$ cat config.mk
export PLATFORM = ihp-sg13g2
export DESIGN_NAME = gate_ctrl
export DESIGN_NICKNAME = d
export VERILOG_FILES = /design/src/rtl/gate_pkg.sv /design/src/rtl/gate_timer.sv /design/src/rtl/gate_ctrl.sv
export SDC_FILE = /design/constraint.sdc
export NUM_CORES = 1
export LEC_CHECK = 0
export ABC_AREA = 1
export BUFFER_PORTS_ARGS = -buffer_cell sg13g2_buf_2
export CAP_MARGIN = 40
export CORE_MARGIN = 22
export CORE_UTILIZATION = 35
export CTS_BUF_LIST = sg13g2_buf_8
export DETAILED_ROUTE_END_ITERATION = 7
export GPL_TIMING_DRIVEN = 0
export PLACE_DENSITY_LB_ADDON = 0.15
export REMOVE_ABC_BUFFERS = 1
export SYNTH_ARGS = -nofsm -noshare
export SYNTH_HDL_FRONTEND = slang
export SYNTH_SLANG_ARGS = --single-unit
$ cat constraint.sdc
create_clock -name clk -period 2.25 [get_ports clk]
set_clock_uncertainty 0.1 [all_clocks]
set_input_delay 0 -clock clk [delete_from_list [all_inputs] [get_ports clk]]
set_output_delay 0 -clock clk [all_outputs]
set_load 0.1 [all_outputs]
$ cat src/rtl/gate_pkg.sv
// Shared types and constants for the garage gate controller.
package gate_pkg;

  // Controller phase: waiting for a request, or animating a movement.
  typedef enum logic [1:0] {
    ST_IDLE  = 2'b00,
    ST_ENTER = 2'b01,
    ST_EXIT  = 2'b10
  } state_e;

  // Gate animation codes driven on `moving`.
  localparam logic [1:0] MOV_NONE = 2'b00;
  localparam logic [1:0] MOV_IN   = 2'b01;
  localparam logic [1:0] MOV_OUT  = 2'b10;

  // Bit positions inside the `pressed` request vector.
  localparam int PRESS_EXIT  = 1;
  localparam int PRESS_ENTER = 0;

endpackage

$ cat src/rtl/gate_timer.sv
// Loadable 8-bit down-counter that times one gate movement phase.
// `done` is high during the final cycle of a running phase (count == 0).
module gate_timer (
  input  logic       clk,
  input  logic       rst,
  input  logic       load,
  input  logic [7:0] load_val,
  output logic       done
);

  logic [7:0] count_r;
  logic       running_r;

  // Load on request, otherwise count down to zero and then stop.
  always_ff @(posedge clk or posedge rst) begin
    if (rst) begin
      count_r   <= 8'd0;
      running_r <= 1'b0;
    end else if (load) begin
      count_r   <= load_val;
      running_r <= 1'b1;
    end else if (running_r) begin
      if (count_r == 8'd0) begin
        running_r <= 1'b0;
      end else begin
        count_r <= count_r - 8'd1;
      end
    end else begin
      count_r   <= count_r;
      running_r <= running_r;
    end
  end

  assign done = running_r && (count_r == 8'd0);

endmodule

$ cat src/rtl/gate_ctrl.sv
// Garage occupancy and gate-sequencing controller. Accepts one car movement
// at a time, animates it for GATE_TICKS cycles, then commits the count change.
module gate_ctrl
  import gate_pkg::*;
#(
  parameter int CAPACITY   = 9,
  parameter int GATE_TICKS = 50
) (
  input  logic       clk,
  input  logic       rst,
  input  logic [1:0] pressed,
  output logic [3:0] remain,
  output logic [1:0] moving,
  output logic       full,
  output logic       denied
);

  localparam logic [3:0] CAP_VAL  = 4'(CAPACITY);
  localparam logic [7:0] LOAD_VAL = 8'(GATE_TICKS - 1);

  state_e     state_r;
  state_e     state_next_s;
  logic [3:0] remain_r;
  logic [3:0] remain_next_s;
  logic [1:0] moving_r;
  logic [1:0] moving_next_s;
  logic       full_r;
  logic       denied_r;
  logic       denied_next_s;
  logic       load_s;
  logic       done_s;
  logic       enter_req_s;
  logic       exit_req_s;

  // A simultaneous enter+exit is a net-zero event, so only single requests count.
  assign enter_req_s = pressed[PRESS_ENTER] & ~pressed[PRESS_EXIT];
  assign exit_req_s  = pressed[PRESS_EXIT]  & ~pressed[PRESS_ENTER];

  gate_timer u_timer (
    .clk      (clk),
    .rst      (rst),
    .load     (load_s),
    .load_val (LOAD_VAL),
    .done     (done_s)
  );

  // Next-state, next-count and denial decision for the current cycle.
  always_comb begin
    state_next_s  = state_r;
    remain_next_s = remain_r;
    denied_next_s = 1'b0;
    load_s        = 1'b0;
    case (state_r)
      ST_IDLE: begin
        if (enter_req_s) begin
          if (remain_r != 4'd0) begin
            state_next_s = ST_ENTER;
            load_s       = 1'b1;
          end else begin
            denied_next_s = 1'b1;
          end
        end else if (exit_req_s) begin
          if (remain_r < CAP_VAL) begin
            state_next_s = ST_EXIT;
            load_s       = 1'b1;
          end else begin
            denied_next_s = 1'b1;
          end
        end else begin
          state_next_s = ST_IDLE;
        end
      end
      ST_ENTER: begin
        // Requests during a phase are dropped; only the timer matters here.
        if (done_s) begin
          remain_next_s = remain_r - 4'd1;
          state_next_s  = ST_IDLE;
        end else begin
          state_next_s = ST_ENTER;
        end
      end
      ST_EXIT: begin
        if (done_s) begin
          remain_next_s = remain_r + 4'd1;
          state_next_s  = ST_IDLE;
        end else begin
          state_next_s = ST_EXIT;
        end
      end
      default: begin
        state_next_s = ST_IDLE;
      end
    endcase
  end

  // Animation code follows the state being entered, so it lands on the same edge.
  always_comb begin
    moving_next_s = MOV_NONE;
    case (state_next_s)
      ST_ENTER: moving_next_s = MOV_IN;
      ST_EXIT:  moving_next_s = MOV_OUT;
      ST_IDLE:  moving_next_s = MOV_NONE;
      default:  moving_next_s = MOV_NONE;
    endcase
  end

  // State, count and all output flops; reset aborts any phase without commit.
  always_ff @(posedge clk or posedge rst) begin
    if (rst) begin
      state_r  <= ST_IDLE;
      remain_r <= CAP_VAL;
      moving_r <= MOV_NONE;
      full_r   <= 1'b0;
      denied_r <= 1'b0;
    end else begin
      state_r  <= state_next_s;
      remain_r <= remain_next_s;
      moving_r <= moving_next_s;
      full_r   <= (remain_next_s == 4'd0);
      denied_r <= denied_next_s;
    end
  end

  assign remain = remain_r;
  assign moving = moving_r;
  assign full   = full_r;
  assign denied = denied_r;

endmodule
$ cat ihp-sg13g2_excerpts/config.mk
# Some lines of ihp-sg13g2/config.mk
# The design's config.mk overrides what is set with ?=.
export DONT_USE_CELLS += \
sg13g2_lgcp_1 \
sg13g2_sighold \
sg13g2_slgcp_1 \
sg13g2_dfrbp_2
export IO_PLACER_V ?= Metal2
export IO_PLACER_H ?= Metal3
export MIN_ROUTING_LAYER    ?= Metal2
export MAX_ROUTING_LAYER    ?= Metal5
$ cat ihp-sg13g2_excerpts/tech.lef
# Some lines of ihp-sg13g2/lef/sg13g2_tech.lef
LAYER Metal2
  TYPE ROUTING ;
  DIRECTION VERTICAL ;
  PITCH 0.48 ;
  WIDTH 0.20 ;
END Metal2
LAYER Metal3
  TYPE ROUTING ;
  DIRECTION HORIZONTAL ;
  PITCH 0.42 ;
  WIDTH 0.20 ;
END Metal3
LAYER Metal4
  TYPE ROUTING ;
  DIRECTION VERTICAL ;
  PITCH 0.48 ;
  WIDTH 0.20 ;
END Metal4
LAYER Metal5
  TYPE ROUTING ;
  DIRECTION HORIZONTAL ;
  PITCH 0.42 ;
  WIDTH 0.20 ;
END Metal5
# Some lines of ihp-sg13g2/lef/sg13g2_stdcell.lef
SITE CoreSite
  CLASS CORE ;
  SIZE 0.48 BY 3.78 ;
END CoreSite
$ cat ihp-sg13g2_excerpts/setRC.tcl
# Some lines of ihp-sg13g2/setRC.tcl
# kohm/um and pF/um, for estimates until the routed wires are extracted.
set_layer_rc -layer Metal2 -resistance 2.53519E-03 -capacitance 1.69121E-04
set_layer_rc -layer Metal3 -resistance 1.54329E-03 -capacitance 1.82832E-04
set_layer_rc -layer Metal4 -resistance 6.31424E-04 -capacitance 1.66454E-04
set_layer_rc -layer Metal5 -resistance 6.84051E-04 -capacitance 8.57431E-05
set_wire_rc -signal -resistance 2.07259E-03 -capacitance 1.73072E-04
set_wire_rc -clock -resistance 2.48603E-03 -capacitance 1.44812E-04
$ cat ihp-sg13g2_excerpts/cells.lib
/* Parts of the Liberty data used for synthesis and timing (excerpt, values as in the source). It
   holds, for a selection of cell families, the type with the most instances after synthesis of the
   first run. Some cells of the worst setup path after synthesis of the first run are included. Some
   of that path's arcs have their delay table, with only the index points near the path's slews and
   loads. Of an arc's conditions, only those that set its delay on the path are kept. Everything
   else is left out. */
/* ihp-sg13g2/lib/sg13g2_stdcell_typ_1p20V_25C.lib */
library (sg13g2_stdcell_typ_1p20V_25C) {
  delay_model : table_lookup;
  capacitive_load_unit (1,pf);
  leakage_power_unit : "1pW";
  time_unit : "1ns";
  voltage_unit : "1V";
  input_threshold_pct_fall : 50;
  input_threshold_pct_rise : 50;
  nom_temperature : 25;
  nom_voltage : 1.2;
  output_threshold_pct_fall : 50;
  output_threshold_pct_rise : 50;
  slew_lower_threshold_pct_fall : 20;
  slew_lower_threshold_pct_rise : 20;
  slew_upper_threshold_pct_fall : 80;
  slew_upper_threshold_pct_rise : 80;
  operating_conditions (sg13g2_stdcell_typ_1p20V_25C) {
    process : 1;
    temperature : 25;
    voltage : 1.2;
  }
  lu_table_template (TIMING_DELAY_7x7ds1) {
    variable_1 : input_net_transition;
    variable_2 : total_output_net_capacitance;
  }
  cell (sg13g2_a21o_1) {
    area : 12.7008;
    pin (X) {
      direction : "output";
      function : "((A1*A2)+B1)";
      timing () {
        related_pin : "B1";
        timing_sense : positive_unate;
        timing_type : combinational;
        when : "(A1 * !A2)";
        cell_fall (TIMING_DELAY_7x7ds1) {
          index_1 ("0.0186, 0.0966, 0.174");
          index_2 ("0.001, 0.0234");
          values ( \
            "0.0901402, 0.154753", \
            "0.12255, 0.187535", \
            "0.146158, 0.212662" \
          );
        }
      }
    }
    pin (A1) {
      direction : "input";
      capacitance : 0.00271758;
    }
    pin (A2) {
      direction : "input";
      capacitance : 0.00280734;
    }
    pin (B1) {
      direction : "input";
      capacitance : 0.00263163;
    }
  }
  cell (sg13g2_dfrbpq_1) {
    area : 48.9888;
    cell_leakage_power : 510.516;
    pin (Q) {
      direction : "output";
      function : "IQ";
      timing () {
        related_pin : "CLK";
        timing_sense : non_unate;
        timing_type : rising_edge;
        cell_fall (TIMING_DELAY_7x7ds1) {
          index_1 ("0.0186, 0.0966, 0.174");
          index_2 ("0.0648, 0.108, 0.18");
          values ( \
            "0.300859, 0.396453, 0.555453", \
            "0.338701, 0.434144, 0.593605", \
            "0.363899, 0.459339, 0.618299" \
          );
        }
      }
    }
    pin (CLK) {
      direction : "input";
      capacitance : 0.00276968;
    }
    pin (D) {
      direction : "input";
      capacitance : 0.00141962;
    }
    pin (RESET_B) {
      direction : "input";
      capacitance : 0.00508666;
    }
    ff (IQ,IQN) {
      clear : "RESET_B'";
      clocked_on : "CLK";
      next_state : "D";
    }
  }
  cell (sg13g2_inv_1) {
    area : 5.4432;
    cell_leakage_power : 63.0032;
    pin (Y) {
      direction : "output";
      function : "!(A)";
    }
    pin (A) {
      direction : "input";
      capacitance : 0.00286745;
    }
  }
  cell (sg13g2_nand2_1) {
    area : 7.2576;
    cell_leakage_power : 81.2456;
    pin (Y) {
      direction : "output";
      function : "!(A*B)";
    }
    pin (A) {
      direction : "input";
      capacitance : 0.00288593;
    }
    pin (B) {
      direction : "input";
      capacitance : 0.00297812;
    }
  }
  cell (sg13g2_nor2_1) {
    area : 7.2576;
    pin (Y) {
      direction : "output";
      function : "!(A+B)";
      timing () {
        related_pin : "B";
        timing_sense : negative_unate;
        timing_type : combinational;
        cell_rise (TIMING_DELAY_7x7ds1) {
          index_1 ("0.0186, 0.0966");
          index_2 ("0.001, 0.0234");
          values ( \
            "0.0354437, 0.167884", \
            "0.0583183, 0.203188" \
          );
        }
      }
    }
    pin (A) {
      direction : "input";
      capacitance : 0.00304068;
    }
    pin (B) {
      direction : "input";
      capacitance : 0.00291906;
    }
  }
  cell (sg13g2_o21ai_1) {
    area : 9.072;
    pin (Y) {
      direction : "output";
      function : "!((A1+A2)*B1)";
      timing () {
        related_pin : "B1";
        timing_sense : negative_unate;
        timing_type : combinational;
        when : "(!A1 * A2)";
        cell_fall (TIMING_DELAY_7x7ds1) {
          index_1 ("0.0186, 0.0966");
          index_2 ("0.001, 0.0234");
          values ( \
            "0.0305325, 0.125421", \
            "0.0513187, 0.164905" \
          );
        }
      }
    }
    pin (A1) {
      direction : "input";
      capacitance : 0.00337155;
    }
    pin (A2) {
      direction : "input";
      capacitance : 0.0033406;
    }
    pin (B1) {
      direction : "input";
      capacitance : 0.00320963;
    }
  }
}
# Use of the excerpt's cells after synthesis of the first run
[synth_cells_by_type]
columns = ["lib_cell", "n", "area_um2"]
rows = [
  ["nand2_1", 30, 217.7],
  ["inv_1", 23, 125.2],
  ["dfrbpq_1", 17, 832.8],
  ["o21ai_1", 6, 54.4],
  ["nor2_1", 6, 43.5],
  ["a21o_1", 1, 12.7],
  ["types not in the excerpt (11)", 36, 359.3],
  ["all cells", 119, 1645.7],
]

# Cell delays on the worst setup path before layout of the first run
# Ideal clock, no wire load.
[synth_path_start]
kind = "register -> register"
launch_clock_arrival_ns = 0.0000
[synth_path_arcs]
columns = ["lib_cell", "arc", "edge_in_out", "in_slew_ns", "load_pF", "cell_delay_ns", "out_arrival_ns"]
rows = [
  ["dfrbpq_1", "CLK -> Q", "rise -> fall", 0.0000, 0.1085, 0.3886, 0.3886],
  ["inv_1", "A -> Y", "fall -> rise", 0.3328, 0.0029, 0.0747, 0.4634],
  ["nand2_1", "A -> Y", "rise -> fall", 0.0683, 0.0085, 0.0803, 0.5436],
  ["nor2_1", "B -> Y", "fall -> rise", 0.0676, 0.0094, 0.1021, 0.6457],
  ["inv_1", "A -> Y", "rise -> fall", 0.1321, 0.0090, 0.0765, 0.7222],
  ["o21ai_1", "A2 -> Y", "fall -> rise", 0.0544, 0.0088, 0.1278, 0.8500],
  ["nand2_2", "A -> Y", "rise -> fall", 0.1540, 0.0223, 0.1220, 0.9720],
  ["inv_4", "A -> Y", "fall -> rise", 0.0973, 0.0157, 0.0464, 1.0184],
  ["o21ai_1", "B1 -> Y", "rise -> fall", 0.0373, 0.0026, 0.0425, 1.0609],
  ["a21o_1", "B1 -> X", "fall -> fall", 0.0411, 0.0014, 0.1007, 1.1616],
]
[synth_path_end]
arrival_ns = 1.1616
t_required_ns = 2.0310
path_slack_ns = 0.8694

==> PnR_summary.wiki, run 1 <==
{| class="wikitable"
! Metric !! Value
|-
| Endpoint of the most critical register-to-register path || denied
|-
| Tot Pwr || 1.397 mW
|-
| TritonCTS sink count || 17
|-
| Area enclosed by the die boundary || 0.01267 sq mm
|-
| Synthesis-stage register bit count || 17
|-
| Filler Cells Inserted || 291
|-
| Post-route ant nets || 0
|-
| Global-route Metal3 utilization || between 5 and 6%
|-
| WL Metal3 || approximately 1200 um
|-
| Maximum fanout along the worst path || 4
|-
| Port buffer count || 11
|-
| Antenna violations before repair || 0
|-
| Total standard cell area after synthesis || around 0.0016 sq mm
|-
| Most Used Layer, Global Route || Metal2
|-
| Synth top area share || between 50% and 60%
|-
| Cell chain of the critical path || inv_1, nand2_1, nor2_1, inv_1, nand4_1, dlygate4sd3_1, a21oi_1, dlygate4sd3_1
|-
| Largest stage delay on the critical path || 0.37 ns
|-
| Number of endpoints failing setup at the final stage || 0
|-
| Final routed DRC violation total || 0
|-
| Most frequent cells after synthesis || 30 x sg13g2_nand2_1, 23 x sg13g2_inv_1, 17 x sg13g2_dfrbpq_1
|-
| Library cell used as clock root buffer || sg13g2_buf_8
|-
| Post CTS Setup Buffer Count || 0
|-
| WL Metal2 || around 1500 um
|-
| Pwr dens || approximately 720 mW/mm^2
|-
| WL Metal4 || about 25 um
|-
| Warning count from the yosys run || 1
|-
| Flop-to-flop setup slack || about 0.66 ns
|-
| Count of max-cap constraint violations || 0
|-
| Data arrival time of the critical path || 1.51 ns
|-
| Post-layout instance area || around 0.0019 sq mm
|-
| Violation count after the first detailed-route iteration || 20
|-
| Overall die height || between 100 and 150 um
|-
| Count leader, synth || sg13g2_nand2_1
|-
| Final global-route overflow total || 0
|-
| Max Clk Rate || 629.7 MHz
|-
| Diodes inserted || 0
|-
| Fraction of layout instances using a drive strength above 1 || 16.78%
|-
| Total core area || between 0.004 and 0.005 sq mm
|-
| Dominant cells by area after synthesis || sg13g2_dfrbpq_1 51%, sg13g2_nand2_1 13%, sg13g2_inv_1 7.6%
|-
| Instance count of the mapped netlist || 119
|-
| Clock slew at the register clock pins of the worst setup and hold paths || roughly 0.030 ns
|-
| Number of buffers and inverters on the critical path || 4
|-
| Crit. End Element || register
|-
| Routed wire length || around 2700 um
|-
| Routed wirelength normalized by instance count || ~19 um
|-
| Netlist cell types || 17
|-
| Detail Placement HPWL || between 2000 and 2500 um
|-
| Vias in the first global route || about 800
|-
| H-tree depth reported by CTS || 2
|-
| Average instance area after synthesis || around 14 sq um
|-
| Data required, critical path || 2.17 ns
|-
| Transition at the pin with the smallest max-transition slack || between 0.2 and 0.25 ns
|-
| Flip-flop cell with the highest count after synthesis || sg13g2_dfrbpq_1
|-
| Router iterations before antenna repair || 4
|-
| Kind of critical path || register to register
|-
| Number of top-level pins || 12
|-
| Top cell type by total area after synthesis || sg13g2_dfrbpq_1
|-
| Final Max Slew Viols || 0
|-
| Clock insertion delay at the later pin of the skew report || 0.14 ns
|-
| Post-CTS Hold Buffers || 3
|-
| Total Neg Setup Slack || 0 ns
|-
| Largest net degree at the start of global routing || 9
|-
| Critical path launch point type || register
|-
| Delay-heaviest family, CP || buffers and inverters
|-
| Area added between synthesis and finish || 18.08%
|-
| Max rail drop VDD || 0.004135 V
|-
| Well Taps || 0
|-
| Slowest cell on crit path || sg13g2_dlygate4sd3_1
|-
| Worst hold-check path type || primary input to asynchronous set/reset pin
|-
| Post-layout nets || approximately 150
|-
| Number of vias in the routed layout || 768
|-
| Initial standard-cell utilization of the core || ~38%
|-
| Relative slew slack || about nine tenths
|-
| Global-route Metal4 utilization || 0%
|-
| Final Cycle Share || just over 70%
|-
| Wire length of the first global-routing pass || roughly 4400 um
|-
| Metal2 Track Usage GR || under 10%
|-
| GR Util All Layers || roughly 3.3%
|-
| Number of cell instances on the worst register-to-register path || 8
|-
| Source of the worst register-to-register timing path || remain[1]
|-
| Shortest clock period the worst path allows after layout || 1.588 ns
|-
| Via density || approximately 5.4
|-
| CTS tree || built
|-
| Sequential share of the synthesized area || between 50 and 60%
|-
| Final-report hold violation count || 0
|-
| CTS Buffer Depth || 2
|-
| Final Wtd Congestion || between 0.4 and 0.5
|-
| Standard cell area after detailed placement || ~0.0018 sq mm
|-
| CTS Buf Count || 5
|-
| Status || completed
|-
| Unrepaired setup endpoints after global routing || false
|-
| Floorplan die width || 112.6 um
|-
| Hold Worst Slack || approximately 0.025 ns
|-
| Number of max-fanout violations in the final report || 0
|-
| Std cell rows || 17
|-
| Count of instances resized after the clock tree is built || 0
|-
| Static power due to leakage || ~160 nW
|}
logic make-up after synthesis:
| group | count (synthesis) | synth area share, % |
|---|---|---|
| and+or+nand+nor | 62 | 31.42 |
| buffers and inverters | 24 | 8.269 |
| DFF | 17 | 50.61 |
| AOI/OAI and AO/OA | 15 | 8.820 |
| xor gates and xnor gates | 1 | 0.8820 |
area by class of cell:
type / instances / area, sq um / share of cell area, %
clock buffer: 5 / 117.9 / 6.069
clock inverter: 3 / 16.33 / 0.8403
multi-input combinational: 78 / 676.8 / 34.83
sequential: 17 / 832.8 / 42.86
inverter: 24 / 136.1 / 7.003
timing repair buffer: 16 / 163.3 / 8.403
flip-flops by register name, summed over array words and instances, names as in the netlist:
register and count:
remain 4, u_timer.count_r 8, moving 2, full 1, u_timer.running_r 1, denied 1
worst register-to-register path: stages, from the launching register on:
cell	delay, ns
sg13g2_dfrbpq_1	0.19
sg13g2_inv_1	0.04
sg13g2_nand2_1	0.08
sg13g2_nor2_1	0.13
sg13g2_inv_1	0.09
sg13g2_nand4_1	0.05
sg13g2_dlygate4sd3_1	0.36
sg13g2_a21oi_1	0.05
sg13g2_dlygate4sd3_1	0.37
cell usage in the layout, fill, tap and decap left out, types with 3 or more instances in the layout:
cell and instances:
sg13g2_a21oi_1 7, sg13g2_buf_2 11, sg13g2_buf_8 5, sg13g2_dfrbpq_1 17, sg13g2_dlygate4sd3_1 3, sg13g2_inv_1 26, sg13g2_nand2_1 30, sg13g2_nand2b_1 3
sg13g2_nand3_1 5, sg13g2_nand4_1 5, sg13g2_nor2_1 6, sg13g2_nor2_2 4, sg13g2_nor3_1 5, sg13g2_o21ai_1 6
power by group:
group	internal (mW)	switching (mW)	total, mW
sequential	0.574	0.0539	0.628
clock	0.167	0.0896	0.257
combinational	0.142	0.370	0.512
layer usage:
| metal | part of all wire (%) | vias to the layer above |
|---|---|---|
| Metal5 | 0 | - |
| Metal1 | - | 433 |
| Metal4 | 0.92 | 0 |
| Metal2 | 56 | 327 |
| Metal3 | 43 | 8 |
through the flow:
step / instances / worst slack [ns] / utilization (%)
CTS: 143 / 0.6599 / 44.37
global route: 143 / 0.5395 / 44.37
detailed placement: 132 / 0.9909 / 40.18
floorplan: 119 / 0.8694 / -
global placement: 130 / 0.9931 / 39.85
finish: 143 / 0.6620 / 44.37
worst max path at each step:
stage	start	to	slack [ns]	cells past startpoint
finish	remain[1]	denied	0.66	8
global route	remain[1]	denied	0.54	8
CTS	remain[1]	denied	0.66	8
detailed placement	remain[1]	u_timer.count_r[0]	0.99	9
global placement	u_timer.count_r[0]	full	0.99	10
floorplan	remain[1]	u_timer.count_r[0]	0.87	9
(Power assumes the default switching activity.)
==> inputs of run 2 (changes only) <==
ABC_AREA = 0   (was 1)
clock period = 1.5 ns   (was 2.25 ns; I/O delays follow)
==> PnR_summary.wiki, run 2 <==
{| class="wikitable"
! Metric !! Value
|-
| Status || completed
|-
| Number of endpoints failing setup at the final stage || 0 (unchanged)
|-
| Well Taps || 0 (unchanged)
|-
| Final Cycle Share || 81.93% (+11 points)
|-
| Top cell type by total area after synthesis || sg13g2_dfrbpq_1
|-
| Flop-to-flop setup slack || 0.27 ns (-0.39 ns)
|-
| Source of the worst register-to-register timing path || moving[1]
|-
| Total area of multi-input combinational cells || 738.5 sq um (+9.1%)
|-
| Cell chain of the critical path || buf_1, nand3b_1, or3_1, a21o_1, xnor2_1, and3_1
|-
| Slowest cell on crit path || sg13g2_nand3b_1
|-
| Post-layout nets || 129 (-12%)
|-
| Crit. End Element || register
|-
| Worst hold-check path type || primary input to asynchronous set/reset pin
|-
| Number of buffers and inverters on the critical path || 1 (-3)
|-
| Total Neg Setup Slack || 0 ns (unchanged)
|-
| Final Wtd Congestion || 0.4717 (+2.6%)
|-
| Largest net degree at the start of global routing || 9 (unchanged)
|-
| Synthesis-stage register bit count || 17 (unchanged)
|-
| Final Max Slew Viols || 0 (unchanged)
|-
| Most frequent cells after synthesis || 17 x sg13g2_dfrbpq_1, 9 x sg13g2_a21oi_1, 9 x sg13g2_nand2_1, 9 x sg13g2_nor2_1, 8 x sg13g2_nand2b_1
|-
| Final global-route overflow total || 0 (unchanged)
|-
| Cell count along the critical path || 6 (-2)
|-
| Sequential share of the synthesized area || 51.92% (+1.3 points)
|-
| Routed wirelength normalized by instance count || 20.91 um (+10%)
|-
| Hold Worst Slack || 0.006284 ns (-0.01858 ns)
|-
| TritonCTS sink count || 17 (unchanged)
|-
| Count of max-cap constraint violations || 0 (unchanged)
|-
| Routed wire length || 2635 um (-2.9%)
|-
| Shortest clock period the worst path allows after layout || 1.229 ns (-0.3590 ns)
|-
| Warning count from the yosys run || 1 (unchanged)
|-
| Antenna violations before repair || 0 (unchanged)
|-
| Post-route ant nets || 0 (unchanged)
|-
| Count leader, synth || sg13g2_dfrbpq_1
|-
| H-tree depth reported by CTS || 2 (unchanged)
|-
| Clock slew at the register clock pins of the worst setup and hold paths || 0.03 ns (about the same)
|-
| Max Clk Rate || 813.7 MHz (+29%)
|-
| Wire length of the first global-routing pass || 4370 um (-0.16%)
|-
| Clock insertion delay at the later pin of the skew report || 0.14 ns (about the same)
|-
| Source of the critical timing path || moving[1]
|-
| Diodes inserted || 0 (unchanged)
|-
| Port buffer count || 11 (unchanged)
|-
| Total core area || 0.004318 sq mm (-1.4%)
|-
| Std cell rows || 17 (unchanged)
|-
| Most used cells in the layout excluding fill and tap cells || 17 x sg13g2_dfrbpq_1, 11 x sg13g2_buf_2
|-
| Max rail drop VDD || 0.006817 V (+65%)
|-
| Top reg by flops || u_timer.count_r
|-
| Kind of critical path || register to register
|-
| Number of cell instances on the worst register-to-register path || 6 (-2)
|-
| Critical path launch point type || register
|-
| Dominant cells by area after synthesis || sg13g2_dfrbpq_1 52%, sg13g2_a21oi_1 5.1%, sg13g2_nand2b_1 4.5%
|-
| Data arrival time of the critical path || 1.15 ns (-0.36 ns)
|-
| Leading cell type in the layout, fill and taps excluded || sg13g2_dfrbpq_1
|-
| Initial standard-cell utilization of the core || 37.14% (-0.43 points)
|-
| Flip-flop cell with the highest count after synthesis || sg13g2_dfrbpq_1
|-
| Pwr dens || 1056 mW/mm^2 (+47%)
|-
| Maximum fanout along the worst path || 8 (+4)
|-
| Router iterations before antenna repair || 4 (unchanged)
|-
| Transition at the pin with the smallest max-transition slack || 0.2466 ns (+0.01716 ns)
|-
| Detail Placement HPWL || 1972 um (-5.1%)
|-
| CTS tree || built
|-
| Number of top-level pins || 12 (unchanged)
|-
| Delay-heaviest family, CP || simple AND/OR/NAND/NOR gates
|-
| Instance count of the mapped netlist || 97 (-18%)
|-
| Fraction of layout instances using a drive strength above 1 || 16.67% (-0.12 points)
|-
| Endpoint of the most critical register-to-register path || full
|-
| Data required, critical path || 1.42 ns (-0.75 ns)
|-
| Number of vias in the routed layout || 715 (-6.9%)
|-
| Final-report hold violation count || 0 (unchanged)
|-
| Total standard cell area after synthesis || 0.001604 sq mm (-2.5%)
|-
| Number of max-fanout violations in the final report || 0 (unchanged)
|-
| Unrepaired setup endpoints after global routing || false
|-
| CTS Buf Count || 5 (unchanged)
|-
| Timing endpoint of the critical path || full
|-
| Violation count after the first detailed-route iteration || 29 (+45%)
|-
| Final routed DRC violation total || 0 (unchanged)
|-
| Via density || 5.675 (+5.7%)
|-
| Overall die height || 111.7 um (-0.78%)
|-
| CTS Buffer Depth || 2 (unchanged)
|-
| Floorplan die width || 111.7 um (-0.78%)
|-
| Largest stage delay on the critical path || 0.20 ns (-0.17 ns)
|-
| Area enclosed by the die boundary || 0.01248 sq mm (-1.5%)
|-
| Relative slew slack || 90.17% (-0.68 points)
|-
| Count of instances resized after the clock tree is built || 0 (unchanged)
|-
| Max reg flops || 8 (unchanged)
|-
| Synth top area share || 51.92% (+1.3 points)
|-
| Sequential cell area || 832.8 sq um (unchanged)
|-
| Area added between synthesis and finish || 20.70%
|-
| Library cell used as clock root buffer || sg13g2_buf_8
|-
| Vias in the first global route || 735 (-5.5%)
|-
| GR Util All Layers || 3.313% (+0.039 points)
|-
| Average instance area after synthesis || 16.54 sq um (+20%)
|-
| Static power due to leakage || 157.8 nW (+0.95%)
|-
| Netlist cell types || 26 (+9)
|-
| Filler Cells Inserted || 270 (-7.2%)
|}
[run 2: how the worst min path moves through the flow]
stage | start | end | cells after the start
3_3_place_gp | pressed[0] | moving[1] | 4
6_report | rst | u_timer.count_r[6] | 2
5_1_grt | rst | u_timer.count_r[5] | 2
3_5_place_dp | pressed[0] | moving[1] | 4
2_1_floorplan | pressed[0] | moving[1] | 3
4_1_cts | rst | u_timer.count_r[6] | 2
[run 2: stage by stage]
| stage | worst slack, ns | utilization (%) | instances | area [sq um] | power [mW] |
|---|---|---|---|---|---|
| 2_1_floorplan | 0.08109 | - | 97 | 1604 | 1.523 |
| 3_3_place_gp | 0.1174 | 39.45 | 108 | 1704 | 1.647 |
| 3_5_place_dp | 0.09545 | 40.29 | 113 | 1740 | 1.667 |
| 4_1_cts | 0.07875 | 44.16 | 123 | 1907 | 2.054 |
| 5_1_grt | 0.1558 | 44.83 | 126 | 1936 | 2.158 |
| 6_report | 0.2710 | 44.83 | 126 | 1936 | 2.045 |
[run 2: routing by layer]
metal	routed length, um	vias up	global-route usage [%]
Metal2	1487	310	8.858
Metal4	48	0	0
Metal5	0	-	0
Metal1	-	397	-
Metal3	1098	8	4.911
[run 2: cells by family after synthesis]
| group | after synthesis | share of synthesized area [%] |
|---|---|---|
| xor+xnor | 5 | 4.525 |
| compound gates | 17 | 10.29 |
| simple gates | 50 | 28.96 |
| buf+inv | 6 | 2.036 |
| flops | 17 | 51.92 |
| mux | 2 | 2.262 |
[run 2: layout make-up]
class | instances | share of cell area [%]
sequential | 17 | 43.02
multi-input combinational | 74 | 38.14
timing repair buffer | 21 | 10.22
clock buffer | 5 | 6.092
inverter | 6 | 1.687
clock inverter | 3 | 0.8435
[run 2: where the power goes]
part / total [mW] / internal (mW) / switching [mW]
logic: 0.699 / 0.246 / 0.452
clock network: 0.380 / 0.251 / 0.129
registers: 0.966 / 0.860 / 0.106
[run 2: repair_timing]
action,CTS,global route
setup buffers,0,3
endpoints found under the setup margin,0,1
hold buffers,2,0
endpoints found under the hold margin,2,0
==> inputs of run 3 (changes only) <==
clock period = 1 ns   (was 1.5 ns; I/O delays follow)
==> PnR_summary.wiki, run 3 (synthesis gave the netlist of run 2 again) <==
{| class="wikitable"
! Metric !! Value
|-
| Floorplan die width || 111.7 um (unchanged)
|-
| Maximum fanout along the worst path || 5 (-3)
|-
| Worst hold-check path type || primary input to asynchronous set/reset pin
|-
| Vias in the first global route || 787 (+7.1%)
|-
| Max Clk Rate || 885.5 MHz (+8.8%)
|-
| Endpoint of the most critical register-to-register path || full
|-
| Total core area || 0.004318 sq mm (unchanged)
|-
| Worst path setup slack after routing || -0.1293 ns (-0.4003 ns)
|-
| Clock slew at the register clock pins of the worst setup and hold paths || 0.03 ns (about the same)
|-
| Antenna violations before repair || 0 (unchanged)
|-
| Layout Utilization || 50.71% (+5.9 points)
|-
| Kind of critical path || register to register
|-
| Relative slew slack || 90.81% (+0.65 points)
|-
| Well Taps || 0 (unchanged)
|-
| Max reg flops || 8 (unchanged)
|-
| Diodes inserted || 0 (unchanged)
|-
| Failing checks || negative setup slack
|-
| Hold Worst Slack || 0.009383 ns (+0.003100 ns)
|-
| Timing endpoint of the critical path || full
|-
| Number of vias in the routed layout || 842 (+18%)
|-
| Final Max Slew Viols || 0 (unchanged)
|-
| Source of the critical timing path || u_timer.count_r[5]
|-
| Pwr dens || 1510 mW/mm^2 (+43%)
|-
| Shortest clock period the worst path allows after layout || 1.129 ns (-0.09966 ns)
|-
| Final routed DRC violation total || 0 (unchanged)
|-
| Final Wtd Congestion || 0.4717 (unchanged)
|-
| Unrepaired setup endpoints after global routing || true
|-
| Max rail drop VDD || 0.008676 V (+27%)
|-
| CTS Buffer Depth || 2 (unchanged)
|-
| Slowest cell on crit path || sg13g2_dfrbpq_2
|-
| Cell chain of the critical path || nor3_2, nand4_1, buf_4, a21oi_2, mux2_1, and3_1
|-
| Standard cell area after detailed placement || 0.001740 sq mm (unchanged)
|-
| Area enclosed by the die boundary || 0.01248 sq mm (unchanged)
|-
| Initial standard-cell utilization of the core || 37.14% (unchanged)
|-
| Via density || 5.767 (+1.6%)
|-
| Cell count along the critical path || 6 (unchanged)
|-
| Fraction of layout instances using a drive strength above 1 || 32.19% (+16 points)
|-
| Largest net degree at the start of global routing || 9 (unchanged)
|-
| Overall die height || 111.7 um (unchanged)
|-
| Data required, critical path || 0.92 ns (-0.50 ns)
|-
| Transition at the pin with the smallest max-transition slack || 0.2303 ns (-0.01623 ns)
|-
| Port buffer count || 11 (unchanged)
|-
| H-tree depth reported by CTS || 2 (unchanged)
|-
| Final global-route overflow total || 0 (unchanged)
|-
| Number of top-level pins || 12 (unchanged)
|-
| Crit. End Element || register
|-
| Status || finished with violations
|-
| Count of max-cap constraint violations || 0 (unchanged)
|-
| CTS tree || built
|-
| Leading cell type in the layout, fill and taps excluded || sg13g2_buf_1
|-
| TritonCTS sink count || 17 (unchanged)
|-
| Number of endpoints failing setup at the final stage || 8 (+8)
|-
| Largest stage delay on the critical path || 0.19 ns (about the same)
|-
| Post-route ant nets || 0 (unchanged)
|-
| Static power due to leakage || 146.6 nW (-7.1%)
|-
| Wire length of the first global-routing pass || 4759 um (+8.9%)
|-
| Most used cells in the layout excluding fill and tap cells || 20 x sg13g2_buf_1, 16 x sg13g2_buf_2, 11 x sg13g2_dfrbpq_1, 9 x sg13g2_inv_1, 8 x sg13g2_nand2b_1
|-
| Clock insertion delay at the later pin of the skew report || 0.14 ns (about the same)
|-
| Area added between synthesis and finish || 36.54%
|-
| Final Cycle Share || 112.9% (+31 points)
|-
| Violation count after the first detailed-route iteration || 32 (+10%)
|-
| Delay-heaviest family, CP || simple AND/OR/NAND/NOR gates
|-
| GR Util All Layers || 3.613% (+0.30 points)
|-
| Number of max-fanout violations in the final report || 0 (unchanged)
|-
| CTS Buf Count || 5 (unchanged)
|-
| Number of cell instances on the worst register-to-register path || 6 (unchanged)
|-
| Flop-to-flop setup slack || -0.13 ns (-0.40 ns)
|-
| Critical path launch point type || register
|-
| Number of buffers and inverters on the critical path || 1 (unchanged)
|-
| Data arrival time of the critical path || 1.05 ns (-0.10 ns)
|-
| Filler Cells Inserted || 253 (-6.3%)
|-
| Top reg by flops || u_timer.count_r
|-
| Post-layout instance area || 0.002190 sq mm (+13%)
|-
| Std cell rows || 17 (unchanged)
|-
| Routed wirelength normalized by instance count || 21.50 um (+2.8%)
|-
| Detail Placement HPWL || 1972 um (unchanged)
|-
| Router iterations before antenna repair || 4 (unchanged)
|-
| Final-report hold violation count || 0 (unchanged)
|-
| Library cell used as clock root buffer || sg13g2_buf_8
|-
| Routed wire length || 3139 um (+19%)
|-
| Source of the worst register-to-register timing path || u_timer.count_r[5]
|-
| Post-layout nets || 149 (+16%)
|}
==> run 3: how the worst min path moves through the flow <==
stage,to,slack [ns],cells after the start
after floorplan,moving[1],0.03,3
after global placement,moving[1],0.12,4
after detailed placement,moving[1],0.12,4
after CTS,u_timer.count_r[6],0.006,2
after global routing,u_timer.count_r[5],0.02,2
final,u_timer.count_r[6],0.009,2
==> run 3: power by group <==
| part | internal (mW) | total (mW) | switching, mW |
|---|---|---|---|
| Combinational | 0.506 | 1.27 | 0.764 |
| Sequential | 1.30 | 1.47 | 0.166 |
| Clock | 0.377 | 0.571 | 0.194 |
==> run 3: layout make-up <==
cell class / count / area, sq um / share of cell area, %
multi-input cells: 74 / 794.7 / 36.29
clock buffers: 5 / 117.9 / 5.385
flip-flops and latches: 17 / 843.7 / 38.53
inverters: 6 / 32.66 / 1.491
clock inverters: 3 / 16.33 / 0.7457
repair buffers: 41 / 384.7 / 17.56
==> run 3: repair_timing <==
item | in CTS | in global routing
setup buffers | 8 | 15
pin swaps | 5 | 17
endpoints found under the setup margin | 15 | 16
hold buffers | 2 | 0
resized for setup | 12 | 17
endpoints found under the hold margin | 2 | 0
==> run 3: per-layer routing <==
layer	GRT usage, %	wire length, um	share of wire, %
Metal4	0	50	1.6
Metal2	10.02	1854	59
Metal3	5.086	1234	39
Metal5	0	0	0
==> run 3: per-stage QoR <==
| step | setup slack, ns | power (mW) | TNS (ns) | instances |
|---|---|---|---|---|
| after detailed placement | -0.4046 | 2.500 | -3.236 | 113 |
| after global placement | -0.3826 | 2.471 | -3.782 | 108 |
| after global routing | -0.1716 | 3.470 | -0.8524 | 146 |
| final | -0.1293 | 3.307 | -0.3236 | 146 |
| after CTS | -0.1265 | 3.161 | -0.7176 | 131 |
| after floorplan | -0.4189 | 2.284 | -5.022 | 97 |
